<file path="src/rtl/dcache_pkg.sv">
// Shared types and helpers for the direct-mapped write-through data cache.
// Sizing constants, FSM state encoding and the byte-enable merge.
package dcache_pkg;
   localparam int DCACHE_LINES   = 16;
   localparam int DCACHE_INDEX_W = $clog2(DCACHE_LINES);
   localparam int DCACHE_TAG_W   = 32 - DCACHE_INDEX_W;

   typedef enum logic [1:0] {
      ST_IDLE   = 2'd0,
      ST_WR_MEM = 2'd1,
      ST_RD_MEM = 2'd2,
      ST_RESP   = 2'd3
   } dcache_state_e;

   function automatic logic [31:0] merge_bytes(input logic [31:0] old_w,
                                               input logic [31:0] new_w,
                                               input logic [3:0]  sel);
      logic [31:0] res;
      res = old_w;
      for (int i = 0; i < 4; i++) begin
         if (sel[i]) res[8*i +: 8] = new_w[8*i +: 8];
      end
      return res;
   endfunction
endpackage

</file>
<file path="src/rtl/dcache_array.sv">
// Valid/tag/data storage: one combinational lookup port, one synchronous
// write port, and a synchronous clear of every valid bit on rst.
module dcache_array #(
   parameter int LINES   = 16,
   parameter int INDEX_W = 4,
   parameter int TAG_W   = 28
) (
   input  logic               clk,
   input  logic               rst,
   input  logic [INDEX_W-1:0] lk_index_i,
   input  logic [TAG_W-1:0]   lk_tag_i,
   output logic               lk_hit_o,
   output logic [31:0]        lk_data_o,
   input  logic               wr_en_i,
   input  logic [INDEX_W-1:0] wr_index_i,
   input  logic [TAG_W-1:0]   wr_tag_i,
   input  logic [31:0]        wr_data_i
);
   logic [LINES-1:0] valid_q, valid_d;
   logic [TAG_W-1:0] tag_q  [LINES];
   logic [TAG_W-1:0] tag_d  [LINES];
   logic [31:0]      data_q [LINES];
   logic [31:0]      data_d [LINES];

   always_comb begin
      valid_d = valid_q;
      tag_d   = tag_q;
      data_d  = data_q;
      if (wr_en_i) begin
         valid_d[wr_index_i] = 1'b1;
         tag_d[wr_index_i]   = wr_tag_i;
         data_d[wr_index_i]  = wr_data_i;
      end
      // Only valid bits are cleared; stale tag/data are unreachable afterwards.
      if (rst) valid_d = '0;
   end

   always_ff @(posedge clk) begin
      valid_q <= valid_d;
      tag_q   <= tag_d;
      data_q  <= data_d;
   end

   assign lk_hit_o  = valid_q[lk_index_i] && (tag_q[lk_index_i] == lk_tag_i);
   assign lk_data_o = data_q[lk_index_i];
endmodule

</file>
<file path="src/rtl/dcache_dm.sv">
// Direct-mapped write-through data cache sitting between the CPU data port
// and a req/ack backing memory; stalls the CPU while memory is busy.
//
// state     | meaning
// ----------+---------------------------------------------------------
// ST_IDLE   | accepting CPU requests; read hits answered next cycle
// ST_WR_MEM | write-through to memory in flight
// ST_RD_MEM | line fill from memory in flight
// ST_RESP   | read answer cycle (fill data, or read queued behind a write)
module dcache_dm
   import dcache_pkg::*;
#(
   parameter int LINES = DCACHE_LINES
) (
   input  logic        clk,
   input  logic        rst,
   input  logic [31:0] cpu_raddr_i,
   input  logic [31:0] cpu_waddr_i,
   input  logic [31:0] cpu_wdata_i,
   input  logic        cpu_we_i,
   input  logic        cpu_re_i,
   input  logic [3:0]  cpu_sel_i,
   output logic [31:0] cpu_rdata_o,
   output logic        cpu_rvalid_o,
   output logic        cpu_stall_o,
   output logic        mem_req_o,
   output logic        mem_we_o,
   output logic [31:0] mem_addr_o,
   output logic [31:0] mem_wdata_o,
   output logic [3:0]  mem_sel_o,
   input  logic [31:0] mem_rdata_i,
   input  logic        mem_ack_i
);
   localparam int INDEX_W = $clog2(LINES);
   localparam int TAG_W   = 32 - INDEX_W;

   dcache_state_e state_q, state_d;
   logic [31:0]   rd_addr_q, rd_addr_d;
   logic          rd_pend_q, rd_pend_d;
   logic          mem_req_q, mem_req_d;
   logic          mem_we_q, mem_we_d;
   logic [31:0]   mem_addr_q, mem_addr_d;
   logic [31:0]   mem_wdata_q, mem_wdata_d;
   logic [3:0]    mem_sel_q, mem_sel_d;
   logic [31:0]   rdata_q, rdata_d;
   logic          rvalid_q, rvalid_d;

   logic [31:0]   lk_addr;
   logic          lk_hit;
   logic [31:0]   lk_data;
   logic          wr_en;
   logic [31:0]   wr_data;

   dcache_array #(
      .LINES   (LINES),
      .INDEX_W (INDEX_W),
      .TAG_W   (TAG_W)
   ) u_array (
      .clk        (clk),
      .rst        (rst),
      .lk_index_i (lk_addr[INDEX_W-1:0]),
      .lk_tag_i   (lk_addr[31:INDEX_W]),
      .lk_hit_o   (lk_hit),
      .lk_data_o  (lk_data),
      .wr_en_i    (wr_en),
      .wr_index_i (lk_addr[INDEX_W-1:0]),
      .wr_tag_i   (lk_addr[31:INDEX_W]),
      .wr_data_i  (wr_data)
   );

   // The single lookup port follows the CPU in IDLE and the latched read otherwise.
   always_comb begin
      lk_addr = rd_addr_q;
      if (state_q == ST_IDLE) lk_addr = cpu_we_i ? cpu_waddr_i : cpu_raddr_i;
   end

   always_comb begin
      state_d     = state_q;
      rd_addr_d   = rd_addr_q;
      rd_pend_d   = rd_pend_q;
      mem_req_d   = mem_req_q;
      mem_we_d    = mem_we_q;
      mem_addr_d  = mem_addr_q;
      mem_wdata_d = mem_wdata_q;
      mem_sel_d   = mem_sel_q;
      rdata_d     = rdata_q;
      rvalid_d    = 1'b0;
      wr_en       = 1'b0;
      wr_data     = merge_bytes(lk_data, cpu_wdata_i, cpu_sel_i);

      case (state_q)
         ST_IDLE: begin
            if (cpu_we_i) begin
               wr_en       = lk_hit || (cpu_sel_i == 4'hF);
               mem_req_d   = 1'b1;
               mem_we_d    = 1'b1;
               mem_addr_d  = cpu_waddr_i;
               mem_wdata_d = cpu_wdata_i;
               mem_sel_d   = cpu_sel_i;
               rd_pend_d   = cpu_re_i;
               rd_addr_d   = cpu_raddr_i;
               state_d     = ST_WR_MEM;
            end else if (cpu_re_i) begin
               rd_pend_d = 1'b0;
               if (lk_hit) begin
                  rdata_d  = lk_data;
                  rvalid_d = 1'b1;
               end else begin
                  rd_addr_d  = cpu_raddr_i;
                  mem_req_d  = 1'b1;
                  mem_we_d   = 1'b0;
                  mem_addr_d = cpu_raddr_i;
                  mem_sel_d  = 4'hF;
                  state_d    = ST_RD_MEM;
               end
            end
         end
         ST_WR_MEM: begin
            if (mem_ack_i) begin
               mem_req_d = 1'b0;
               if (!rd_pend_q) begin
                  state_d = ST_IDLE;
               end else if (lk_hit) begin
                  state_d = ST_RESP;
               end else begin
                  rd_pend_d  = 1'b0;
                  mem_req_d  = 1'b1;
                  mem_we_d   = 1'b0;
                  mem_addr_d = rd_addr_q;
                  mem_sel_d  = 4'hF;
                  state_d    = ST_RD_MEM;
               end
            end
         end
         ST_RD_MEM: begin
            if (mem_ack_i) begin
               wr_en     = 1'b1;
               wr_data   = mem_rdata_i;
               rdata_d   = mem_rdata_i;
               rvalid_d  = 1'b1;
               mem_req_d = 1'b0;
               state_d   = ST_RESP;
            end
         end
         ST_RESP: begin
            // A read queued behind a write is answered here, one cycle after entry.
            if (rd_pend_q) begin
               rdata_d   = lk_data;
               rvalid_d  = 1'b1;
               rd_pend_d = 1'b0;
            end
            state_d = ST_IDLE;
         end
         default: state_d = ST_IDLE;
      endcase
   end

   always_ff @(posedge clk) begin
      if (rst) begin
         state_q     <= ST_IDLE;
         rd_addr_q   <= '0;
         rd_pend_q   <= 1'b0;
         mem_req_q   <= 1'b0;
         mem_we_q    <= 1'b0;
         mem_addr_q  <= '0;
         mem_wdata_q <= '0;
         mem_sel_q   <= '0;
         rdata_q     <= '0;
         rvalid_q    <= 1'b0;
      end else begin
         state_q     <= state_d;
         rd_addr_q   <= rd_addr_d;
         rd_pend_q   <= rd_pend_d;
         mem_req_q   <= mem_req_d;
         mem_we_q    <= mem_we_d;
         mem_addr_q  <= mem_addr_d;
         mem_wdata_q <= mem_wdata_d;
         mem_sel_q   <= mem_sel_d;
         rdata_q     <= rdata_d;
         rvalid_q    <= rvalid_d;
      end
   end

   assign cpu_stall_o  = (state_q != ST_IDLE);
   assign cpu_rdata_o  = rdata_q;
   assign cpu_rvalid_o = rvalid_q;
   assign mem_req_o    = mem_req_q;
   assign mem_we_o     = mem_we_q;
   assign mem_addr_o   = mem_addr_q;
   assign mem_wdata_o  = mem_wdata_q;
   assign mem_sel_o    = mem_sel_q;
endmodule

</file>
<file path="config.mk">
export PLATFORM = ihp-sg13g2
export DESIGN_NAME = dcache_dm
export DESIGN_NICKNAME = d
export VERILOG_FILES = /design/src/rtl/dcache_pkg.sv /design/src/rtl/dcache_array.sv /design/src/rtl/dcache_dm.sv
export SDC_FILE = /design/constraint.sdc
export NUM_CORES = 1
export LEC_CHECK = 0
export BUFFER_PORTS_ARGS = -buffer_cell sg13g2_buf_2
export CORE_AREA = 17 17 442 445
export DETAILED_ROUTE_END_ITERATION = 7
export DIE_AREA = 0 0 459 462
export PLACE_DENSITY = 0.75
export SLEW_MARGIN = 20
export SYNTH_ARGS = -nofsm -noshare
export SYNTH_HDL_FRONTEND = slang
export SYNTH_HIERARCHICAL = 1
export SYNTH_SLANG_ARGS = --single-unit
</file>
<file path="constraint.sdc">
create_clock -name clk -period 7.5 [get_ports clk]
set_clock_uncertainty 0.05 [all_clocks]
set_input_delay 0 -clock clk [delete_from_list [all_inputs] [get_ports clk]]
set_output_delay 0 -clock clk [all_outputs]
set_load 0.1 [all_outputs]
</file>
# Word-level counts from Yosys, hierarchy flattened
# Cells that the tools add are included.
[totals] input_bits=137 mem_bits_rw=0 rom_bits=0 ff_bits=1114 latchBits=0 word_cells=163 memories=0 out_inout_bits=104
[classes] mux=79 div=0 reduce_logical=19 eq_ne=16 addsub=0 multipliers=0 shift=0 order_cmp=4 bitwise_logic=2
[op_table] operator="2-to-1 mux 32 bit" n=19
[op_table] operator="bitwise mux 512 bit" n=1
[op_table] operator="bitwise mux 448 bit" n=1
[op_table] operator="binary-select mux 32 bit (select 4 bit)" n=1
[op_table] operator="demux 32 bit (select 4 bit)" n=1
[op_table] operator="binary-select mux 28 bit (select 4 bit)" n=1
[op_table] operator="demux 28 bit (select 4 bit)" n=1
[op_table] operator="one-hot mux 32 bit (3 select lines)" n=1
[op_table] operator="2-to-1 mux 28 bit" n=3
[op_table] operator="one-hot mux 32 bit (2 select lines)" n=1
[op_table] operator="2-to-1 mux 8 bit" n=4
[op_table] operator="equality test 28 bit" n=1
[op_table] operator="2-to-1 mux 1 bit" n=25
[op_table] operator="2-to-1 mux 4 bit" n=5
[op_table] operator="inequality test 2 bit (second input constant)" n=9
[op_table] operator="bitwise OR 16 bit" n=1
[op_table] operator="2-to-1 mux 2 bit" n=6
[op_table] operator="AND reduction 6 bit" n=2
[op_table] operator="one-hot mux 1 bit (3 select lines)" n=3
[op_table] operator="nonzero test 3 bit" n=3
[op_table] operator="one-hot mux 2 bit (4 select lines)" n=1
[op_table] operator="one-hot mux 4 bit (2 select lines)" n=1
[op_table] operator="AND reduction 4 bit" n=2
[op_table] operator="inequality test 3 bit (second input constant)" n=2
[op_table] operator="other kinds (18)" n=25

# Depth between registers and ports, before layout
# Gate-level depths: netlist of run 1.
[logic_depth] word_depth=12 depth_mapped=26 mapped_depth_nobuf=18

# Modules after synthesis
# The synthesis of run 1 kept the hierarchy.
[modules_own_cells] mod="dcache_array" seq_area_each_um2=47813.1 n_inst=1 cells_per_inst=2904 area_per_inst_um2=82413.0
[modules_own_cells] mod="dcache_dm" seq_area_each_um2=6760.5 n_inst=1 cells_per_inst=972 area_per_inst_um2=16260.6

# Worst setup path after synthesis of run 1
# Ideal clock, no wire load.
[synth_timing] path_type="register -> register" start="register state_q[0]" end="register u_array/data_q[416] (netlist bit)" slack_ps=4098 t_arrival_ps=3230 stages_incl_launch_ff=25 path_buffers=8 required_ps=7328 period_less_slack_ps=3402 setup_time_ps=122 cell_sequence="dfrbpq_1 > buf_8 > nor2_2 > buf_8 > buf_2 > mux2_1 > buf_16 > buf_16 > buf_16 > mux4_1 > a22oi_1 > nand4_1 > a221oi_1 > and4_1 > nand4_1 > nor4_2 > inv_1 > and2_1 > o21ai_1 > nor2b_1 > nand2_1 > nor3_1 > buf_1 > buf_1 > mux2_1"
[synth_via] elab_chain_len=11 word_cells_on_any_way=26 classes_between="2 x order compare; 2 x eq/ne; 17 x mux; 1 x bitwise; 4 x reduce/logical"
[synth_rtl] item="start, declared" line="dcache_dm.sv:37" rtl="dcache_state_e state_q, state_d;"
[synth_rtl] item="start signal, assigned" line="dcache_dm.sv:171" rtl="state_q <= state_d;"
[synth_rtl] item="zero test 2 bit (*)" line="dcache_dm.sv:74" rtl="if (state_q == ST_IDLE) lk_addr = cpu_we_i ? cpu_waddr_i : cpu_raddr_i;"
[synth_rtl] item="2-to-1 mux 32 bit (*)" line="dcache_dm.sv:74"
[synth_rtl] item="net lk_addr[2]" line="dcache_dm.sv:48" rtl="logic [31:0] lk_addr;"
[synth_rtl] item="inverter 4 -> 5 bit (implied by the code)" line="dcache_array.sv:44" rtl="assign lk_hit_o = valid_q[lk_index_i] && (tag_q[lk_index_i] == lk_tag_i);"
[synth_rtl] item="binary-select mux 28 bit (select 4 bit)" line="dcache_array.sv:44"
[synth_rtl] item="2-to-1 mux 28 bit (implied by the code) (2 in a row)" line="dcache_array.sv:44"
[synth_rtl] item="equality test 28 bit" line="dcache_array.sv:44"
[synth_rtl] item="logical AND 1 bit (*)" line="dcache_array.sv:44"
[synth_rtl] item="net lk_hit" line="dcache_dm.sv:49" rtl="logic lk_hit;"
[synth_rtl] item="logical OR 1 bit (*)" line="dcache_dm.sv:94" rtl="wr_en = lk_hit || (cpu_sel_i == 4'hF);"
[synth_rtl] item="2-to-1 mux 1 bit (*)" line="dcache_dm.sv:93" rtl="if (cpu_we_i) begin"
[synth_rtl] item="one-hot mux 1 bit (2 select lines) (*)" line="dcache_dm.sv:91" rtl="case (state_q)"
[synth_rtl] item="net wr_en" line="dcache_dm.sv:51" rtl="logic wr_en;"
[synth_rtl] item="end signal, assigned" line="dcache_array.sv:41" rtl="data_q <= data_d;"
[synth_rtl] item="end, declared" line="dcache_array.sv:22" rtl="logic [31:0] data_q [LINES];"
# The timed path passes the listed nets; every way through them passes the cells marked *. The select of a mux whose other input is x is not followed.
# A chain may end at the register's enable or synchronous reset.

# Worst setup path after layout of run 1
[layout_timing] start="register state_q[1]" end="register u_array/data_q[208] (netlist bit)"
# Same word-level chain as after synthesis.

==> metrics.cfg, run 1 <==
[grt]
grt_overflow = 0
grt.total_usage_pct = 12.3
grt_pass1_wl_um = 303000
antenna_found_initial = 0
grt_max_degree = 17
grt_pass1_vias = 37610

[cts]
h-tree-depth = 5
cts_setup_buffers = 0
cts_buffers = 189
cts_tree = built
clkLatencyLatePin_ns = 0.42
cts.path.max_buffers = 4
clock-sinks = 1114
cts_resized = 0
cts_root_buf = buf_16
clk_pin_slew_ns = 0.02

[place]
portBuffers = 240
place.gp.congestion = 0.555
dp_hpwl_um = 152000
dpl_cell_area_um2 = 108000
dp.cells = 5321

[die]
fp.dieH_um = 462
die_w_um = 459
ioPinCount = 241
die_area_um2 = 212000
row_count = 112
start_util_pct = 54.9
taps = 0
core_area_um2 = 180000

[drt]
drt_iter0_markers = 2027
wl_um = 207000
wl_per_cell_um = 36.1
ant_nets = 0
vias_per_cell = 6.17
route.detailed.drc = 0
first_pass_iters = 5
num_vias = 35278

[logic_synthesis]
yosys-top-cells-count = 1133 x mux2_1, 1114 x dfrbpq_1, 268 x mux4_1
yosys.cell_count.top_type = mux2_1
ys_seq_area_share_pct = 55.3
synth_top_area_share_pct = 55.3
ys_ff_latch = 1114
yosys.area.top_type = dfrbpq_1
synth_ff_type = dfrbpq_1
yosysWarnings = 4
syn_area_um2 = 98700
avgSynthCellArea_um2 = 25.5
synthTopCellsByArea = dfrbpq_1 55%, mux2_1 21%, mux4_1 10%
syn-instance-count = 3876
synth_cell_types = 37

[finish]
fill_cells = 7503
drive_above_1_share_pct = 10.5
num_antenna_cells = 0
design_area_um2 = 121000
area_growth_pct = 22.2
layout.nets = 5847
fin_cells = 5721

[worst_hold_path]
min_path_type = in2reg
hold_path_depth = 4

[pwr]
clkPwrFrac_pct = 32.5
cellLeakagePower_nw = 4640
swShare_pct = 18.9
p_int_mw = 14.5
share_seq_of_total_power_pct = 53.3
powerDensity_nw_per_um2 = 148
ir_drop_mv = 3.02
p_switching_mw = 3.38
p_comb_share_pct = 14.2
total_power_mw = 17.9

[sta]
slew_headroom_pct = 68.5
setup_tns_ns = 0
drv_fanout = 1
hold_violations = 0
fmax_mhz = 171
rsz0062_at_grt = false
setup_viol_count_final = 0
min_period_over_period_pct = 78.1
worstMarginPinSlew_ns = 0.790
slew_violations = 0
final.min_clock_period_ns = 5.86

[setup_path]
cp_slowest_cell = nor4_2
critPathRequiredTime_ns = 7.74
cp-end-kind = register
path_cells = nor2_2, buf_1, mux2_1, buf_1, buf_1, buf_1, mux4_1, xnor2_1, nand3_1, a21oi_1, nand2_1, o21ai_1, nand4_1, nor4_2, inv_1, and2_1, o21ai_1, nand3b_1, nor2_1, buf_1, buf_1, buf_1, mux2_1
crit_fanout = 8
rr_worst_depth = 23
path_common_cell = buf_1
start_kind = register
path_class = reg2reg
cpPeakStageDelay_ns = 0.42
crit_arrival_ns = 6.10

[job]
max_cap_viol_count = 0

[run_status]
violations = fanout limit
status = complete, but fails checks

## stage by stage
step | setup slack, ns | hold WS (ns) | utilization [%]
after floorplan | 4.10 | 0.0491 | -
after global placement | 1.76 | 0.128 | 60.2
after detailed placement | 1.70 | 0.128 | 60.2
after CTS | 1.65 | 0.0000165 | 67.1
after global routing | 1.12 | 0.000850 | 67.1
final | 1.64 | 0.101 | 67.1
## sequential cells by signal, summed over array words and instances, names as in the netlist
| name | cells |
|---|---|
| mem_wdata_o | 32 |
| mem_we_o | 1 |
| cpu_rvalid_o | 1 |
| mem_addr_o | 32 |
| rd_pend_q | 1 |
| rd_addr_q | 32 |
| mem_sel_o | 4 |
| u_array/tag_q | 448 |
| state_q | 2 |
| u_array/valid_q | 16 |
| cpu_rdata_o | 32 |
| mem_req_o | 1 |
| u_array/data_q | 512 |
## layer usage
metal | up-vias | GRT usage, % | wire length [µm]
Metal1 | 17731 | - | -
Metal2 | 16739 | 30.0 | 110000
Metal3 | 786 | 19.6 | 89600
Metal4 | 22 | 0.490 | 6400
Metal5 | - | 0 | 213
## worst paths after layout
kind	startpoint	end	slack, ns
max	state_q[1]	u_array/data_q[208]	1.64
min	cpu_raddr_i[0]	rd_addr_q[0]	0.10
max reg2reg	state_q[1]	u_array/data_q[208]	1.64
min reg2reg	mem_sel_o[3]	mem_sel_o[3]	0.24
## cell usage in the layout (no fill, tap or decap), drive strengths merged
cell / instances
nand2: 226
xor2: 4
nor4: 5
dlygate4sd3: 198
dfrbpq: 1114
nand4: 11
and4: 4
o21ai: 76
inv: 43
a21o: 5
and3: 1
xnor2: 23
buf: 950
tiehi: 1114
nand3: 47
nor3: 17
nand2b: 25
a221oi: 15
a22oi: 20
nor2b: 75
mux2: 1133
nand3b: 6
or2: 7
nor2: 108
a21oi: 216
and2: 10
mux4: 268
## final cells by class
class | instances | area (µm²) | share of cell area (%)
clock buffer | 202 | 9160 | 7.60
inverter | 43 | 263 | 0.218
multi-input combinational | 2302 | 39300 | 32.6
sequential | 1114 | 54600 | 45.3
tie | 1114 | 8080 | 6.71
timing repair buffer | 946 | 9150 | 7.59
## power by group through the flow
stage / combinational, mW / sequential, mW / clock, mW
floorplan: 1.87 / 9.59 / 0
global placement: 2.41 / 9.57 / 0
detailed placement: 2.43 / 9.59 / 0
CTS: 2.52 / 9.53 / 5.81
global route: 2.71 / 9.59 / 6.03
finish: 2.54 / 9.53 / 5.80
## worst max-delay path, delay by kind of cell, from the launching register on
family          cells  cell delay [ns]
compound gates      3             0.37
mux                 3             0.92
simple gates        8             1.77
buf+inv             8             2.26
xor+xnor            1             0.12
flops               1             0.23
## repair_timing
item / in CTS / in global routing
hold endpoints to repair: 330 / 0
endpoints found under the setup margin: 0 / 0
hold buffers: 198 / 0
## logic make-up after synthesis
| logic type | Yosys count | synth area share (%) |
|---|---|---|
| muxes | 1401 | 31.2 |
| other | 2 | 0.0147 |
| buffers and inverters | 458 | 4.85 |
| and+or+nand+nor | 542 | 4.72 |
| AOI/OAI and AO/OA | 332 | 3.53 |
| xor gates and xnor gates | 27 | 0.397 |
| DFF | 1114 | 55.3 |
No activity file was read; power rests on OpenSTA's default activity.
==> run 2: changes to the inputs <==
- PLACE_DENSITY: 0.75 -> 0.78
- clock period: 7.5 -> 4.9 ns (I/O delays scaled with it)
==> run 2 against run 1 <==
Compared with the run above: the flow still finishes with violations (fanout limit); flip-flop and latch count stayed put; first-iteration DRC count is 6.8% higher; sequential power is 53% higher; sequential share of layout area is 0.067 points lower; global-route usage is 0.14 points lower; critical path depth is 1 higher; cell area is 0.15% higher; clock power is 53% higher; count of clock-buffer cells in the layout stayed put; utilization is 0.099 points higher; register-to-register slack worse by 1.4 ns; combinational power is 54% higher; highest routed layer is now Metal4.
==> metrics.cfg, run 2 (same netlist as run 1, synthesis figures left out) <==
[sta]
worstMarginPinSlew_ns = 0.933
fin_ws_ns = 0.212
fin_hold_ws_ns = 0.0949
final.min_clock_period_ns = 4.69
drv_fanout = 1
fmax_mhz = 213
hold_violations = 0
slew_violations = 0
slew_headroom_pct = 62.8
setup_viol_count_final = 0
setup_tns_ns = 0
min_period_over_period_pct = 95.7

[finish]
fill_cells = 7501
largest_reg_flops = 512
post-route-util_pct = 67.2
layout.nets = 5862
final_common_cell = mux2_1
regMostFlops = u_array/data_q
drive_above_1_share_pct = 12.0
num_antenna_cells = 0
layout_common_cells = 1128 x mux2_1, 1114 x dfrbpq_1, 1114 x tiehi, 458 x buf_1, 315 x buf_2
area_growth_pct = 22.3
reg_top3 = u_array/data_q: 512 flops, u_array/tag_q: 448 flops

[cts]
cts_tree = built
h-tree-depth = 5
cts_buffers = 189
clkLatencyLatePin_ns = 0.42
clk_pin_slew_ns = 0.02
cts_root_buf = buf_16
clock-sinks = 1114
cts.path.max_buffers = 4

[setup_path]
path_cells = nor2_2, buf_1, buf_2, buf_2, mux2_1, buf_1, xor2_1, a22oi_1, o21ai_1, nor4_1, and4_1, nand4_1, nor4_2, buf_8, inv_1, and2_1, o21ai_1, buf_2, nor2b_1, nand2_1, nor2_1, buf_1, buf_1, mux2_1
critPathRequiredTime_ns = 5.14
start_kind = register
crit_arrival_ns = 4.93
rr_worst_depth = 24
crit_fanout = 8
cpPeakStageDelay_ns = 0.34
path_class = reg2reg
regToRegSetupSlack_ns = 0.21
reg2reg_to = u_array/tag_q[225]
rr_startpoint = state_q[0]
cp_slowest_cell = buf_1
path_common_cell = buf_1
cp-end-kind = register

[drt]
ant_nets = 0
vias_per_cell = 6.19
wl_per_cell_um = 35.6
num_vias = 35482
drt_iter0_markers = 2164
wl_um = 204000
route.detailed.drc = 0
first_pass_iters = 5

[die]
core_area_um2 = 180000
fp.dieH_um = 462
row_count = 112
die_area_um2 = 212000
ioPinCount = 241
die_w_um = 459
taps = 0
start_util_pct = 54.9

[place]
dp_hpwl_um = 150000
portBuffers = 240
place.gp.congestion = 0.535
dp_worst_setup_slack_ns = -0.110

[worst_hold_path]
worstHoldStart = cpu_wdata_i[18]
hold_path_depth = 4
min_path_type = in2reg
min_to = mem_wdata_o[18]

[grt]
antenna_found_initial = 1
grt_max_degree = 17
grt.total_usage_pct = 12.2
grt_pass1_wl_um = 301000
grt_overflow = 0
grt_pass1_vias = 37557

[run_status]
status = complete, but fails checks
violations = fanout limit

[pwr]
cellLeakagePower_nw = 4620
powerDensity_nw_per_um2 = 227
ir_drop_mv = 4.62

[job]
max_cap_viol_count = 0

[run 2: changes by cell type in the layout (fill, tap and decap cells not counted), sizes merged]
cell,change
dlygate4sd3,-31
buf,+46
[run 2: how the worst max path moves through the flow]
stage | start | to
after floorplan | state_q[0] | u_array/data_q[416]
after global placement | state_q[0] | u_array/data_q[505]
after detailed placement | state_q[0] | u_array/tag_q[437]
after CTS | state_q[0] | u_array/tag_q[443]
after global routing | state_q[0] | u_array/tag_q[225]
final | state_q[0] | u_array/tag_q[225]
[run 2: timing repair]
action	CTS	global route
cloned	0	0
gates resized for setup	7	20
hold buffers	167	0
setup buffers	1	2
hold endpoints to repair	375	0
endpoints found under the setup margin	400	796
pin swaps	1	2
[run 2: worst max-delay path, delay by kind of cell, from the launching register on]
family / cells / cell delay [ns]
simple gates: 9 / 1.49
flops: 1 / 0.24
buf+inv: 9 / 1.77
mux: 2 / 0.45
compound gates: 3 / 0.33
xor+xnor: 1 / 0.21
[run 2: cell type report]
cell class | instances | area, µm² | share of cell area, %
sequential | 1114 | 54600 | 45.2
multi-input combinational | 2302 | 39300 | 32.6
timing repair buffer | 961 | 9290 | 7.69
clock buffer | 202 | 9160 | 7.59
tie | 1114 | 8080 | 6.70
inverter | 43 | 263 | 0.218
[run 2: routing by layer]
layer / up-vias / GRT usage, % / wire length, µm / share of wire [%]
Metal3: 956 / 19.1 / 87500 / 43
Metal4: 0 / 0.503 / 7340 / 3.6
Metal5: - / 0 / 0 / 0
Metal2: 16751 / 30.0 / 110000 / 54
Metal1: 17775 / - / - / -
[run 2: through the flow]
step | std cells | total power [mW] | cell area (µm²)
after global placement | 5364 | 18.3 | 109000
after detailed placement | 5364 | 18.4 | 109000
after global routing | 5736 | 28.0 | 121000
final | 5736 | 27.4 | 121000
after CTS | 5734 | 27.3 | 121000
after floorplan | 4988 | 17.5 | 107000
[run 2: power breakdown]
group / total, mW / internal (mW) / switching (mW)
clock network: 8.86 / 5.99 / 2.86
logic: 3.90 / 2.06 / 1.84
registers: 14.6 / 14.1 / 0.468
total: 27.4 / 22.2 / 5.17
==> run 3: changes to the inputs <==
- ABC_AREA: unset -> 1
- CORE_AREA: 17 17 442 445 -> 17 17 453 456
- CTS_CLUSTER_SIZE: unset -> 6
- DIE_AREA: 0 0 459 462 -> 0 0 470 473
- GPL_ROUTABILITY_DRIVEN: unset -> 0
==> run 3 against run 2 <==
Compared with the run above: the run still ends with fanout limit unresolved; total power is 30% higher; critical path type is now in2reg; synthesized cell count is 76% higher; synthesized area is 5.4% higher; first-iteration DRC count is 82% higher.
==> metrics.cfg, run 3 <==
[run_status]
status = complete, but fails checks
violations = fanout limit

[drt]
num_vias = 52897
wl_um = 245000
drt_iter0_markers = 3948
ant_nets = 0
wl_per_cell_um = 27.7
first_pass_iters = 5
vias_per_cell = 5.98
route.detailed.drc = 0

[finish]
layout_common_cells = 1457 x nand2_1, 1114 x dfrbpq_1, 1114 x tiehi, 1113 x o21ai_1, 836 x buf_1
area_growth_pct = 21.7
regMostFlops = u_array/data_q
layout.nets = 8983
drive_above_1_share_pct = 6.85
num_antenna_cells = 0
reg_top3 = u_array/data_q: 512 flops, u_array/tag_q: 448 flops
largest_reg_flops = 512
final_common_cell = nand2_1
post-route-util_pct = 66.9

[setup_path]
crit_fanout = 8
start_kind = input pin
rr_worst_depth = 26
path_class = in2reg
path_common_cell = buf_1
critPathRequiredTime_ns = 5.14
rr_startpoint = state_q[1]
crit_arrival_ns = 4.91
reg2reg_to = u_array/data_q[23]
regToRegSetupSlack_ns = 0.36
cpPeakStageDelay_ns = 0.39
cp_slowest_cell = dlygate4sd3_1
cp-end-kind = register

[die]
taps = 0
start_util_pct = 55.0
row_count = 115
fp.dieH_um = 473
die_area_um2 = 222000
die_w_um = 470
ioPinCount = 241
core_area_um2 = 189000

[pwr]
share_seq_of_total_power_pct = 47.2
p_int_mw = 25.9
total_power_mw = 35.7
ir_drop_mv = 8.71
powerDensity_nw_per_um2 = 282
clkPwrFrac_pct = 28.8
swShare_pct = 27.5
p_comb_share_pct = 24.0
p_switching_mw = 9.79
cellLeakagePower_nw = 4810

[sta]
min_period_over_period_pct = 95.4
slew_violations = 0
worstMarginPinSlew_ns = 0.677
drv_fanout = 1
fin_hold_ws_ns = 0.125
hold_violations = 0
slew_headroom_pct = 73.0
setup_tns_ns = 0
rsz0062_at_grt = false
setup_viol_count_final = 0
fin_ws_ns = 0.225
final.min_clock_period_ns = 4.67
fmax_mhz = 214

[cts]
cts_buffers = 235
clk_pin_slew_ns = 0.02
clock-sinks = 1114
cts_root_buf = buf_16
clkLatencyLatePin_ns = 0.42
cts_tree = built
cts.path.max_buffers = 4
h-tree-depth = 5

[worst_hold_path]
worstHoldStart = cpu_wdata_i[22]
min_to = mem_wdata_o[22]
hold_path_depth = 4
min_path_type = in2reg

[grt]
grt_overflow = 0
antenna_found_initial = 0
grt_pass1_vias = 51052
grt_max_degree = 17
grt.total_usage_pct = 13.9
grt_pass1_wl_um = 369000

[logic_synthesis]
syn_area_um2 = 104000
synthXorXnorAreaFrac_pct = 0.0140
yosysWarnings = 4
synth_compound_area_share_pct = 15.1
synth_comb_area_leader = simple AND/OR/NAND/NOR gates
synth_cell_types = 33
yosys.area.top_type = dfrbpq_1
ys_ff_latch = 1114
ys_seq_area_share_pct = 52.5
synthSimpleGateAreaFrac_pct = 22.3
synth_top_area_share_pct = 52.5
avgSynthCellArea_um2 = 15.2
synth_ff_type = dfrbpq_1
muxShareOfSynthArea_pct = 0
yosys.cell_count.top_type = nand2_1
synthTopCellsByArea = dfrbpq_1 52%, nand2_1 10%, o21ai_1 9.7%
yosys-top-cells-count = 1466 x nand2_1, 1114 x dfrbpq_1, 1113 x o21ai_1
syn-instance-count = 6839

[place]
dp_worst_setup_slack_ns = 0.253
portBuffers = 240
dp_hpwl_um = 177000

[job]
max_cap_viol_count = 0

## run 3: kinds of logic (layout without fill, tap and decap cells)
logic type	Yosys count	in the layout
simple gates	2891	2891
other cells	2	1114
buf+inv	1101	2001
flops	1114	1114
compound gates	1730	1730
xor+xnor	1	1
## run 3: area by class of cell
class | instances | area [µm²]
Fill cell | 8753 | 62600
Clock inverter | 1 | 7.26
Tie cell | 1114 | 8080
Clock buffer | 241 | 10900
Timing Repair Buffer | 1285 | 11400
Sequential cell | 1114 | 54600
Multi-Input combinational cell | 4622 | 39000
Inverter | 474 | 2640
## run 3: metrics by stage
stage	std cells	area (µm²)
after floorplan	7951	112000
after global placement	8444	113000
after detailed placement	8444	113000
after CTS	8843	126000
after global routing	8851	127000
final	8851	127000
## run 3: what timing repair did
action | 4_1_cts | 5_1_grt
setup endpoints to repair | 0 | 338
setup buffers | 0 | 8
resized for setup | 0 | 15
endpoints found under the hold margin | 258 | 0
hold buffers | 157 | 0
## run 3: worst max path at each step
stage	from	to	slack, ns	cells past startpoint
2_1_floorplan	state_q[1]	u_array/data_q[100]	1.99	30
3_3_place_gp	cpu_we_i	u_array/tag_q[431]	0.37	31
3_5_place_dp	cpu_we_i	u_array/data_q[232]	0.25	31
4_1_cts	state_q[1]	u_array/data_q[226]	0.24	27
5_1_grt	cpu_waddr_i[2]	u_array/data_q[508]	0.01	33
6_report	cpu_waddr_i[2]	u_array/data_q[23]	0.23	31
## run 3: power groups by stage
stage          clock (mW)  combinational (mW)  sequential (mW)
4_1_cts              10.2                8.34             16.8
6_report             10.3                8.56             16.8
2_1_floorplan           0                5.90             17.2
3_5_place_dp            0                8.13             16.9
3_3_place_gp            0                7.93             16.8
5_1_grt              10.6                9.42             17.0
## run 3: critical path, delay by kind of cell
| family | cells | cell delay [ns] |
|---|---|---|
| AO/OA/AOI/OAI | 4 | 0.41 |
| AND/OR/NAND/NOR | 16 | 2.09 |
| buffers and inverters | 11 | 2.40 |
## run 3: per-layer routing
| metal | wire (µm) | GRT usage [%] | vias to the layer above |
|---|---|---|---|
| Metal5 | 392 | 0 | - |
| Metal4 | 16700 | 0.787 | 40 |
| Metal3 | 110000 | 22.4 | 2413 |
| Metal1 | - | - | 26112 |
| Metal2 | 117000 | 33.4 | 24332 |
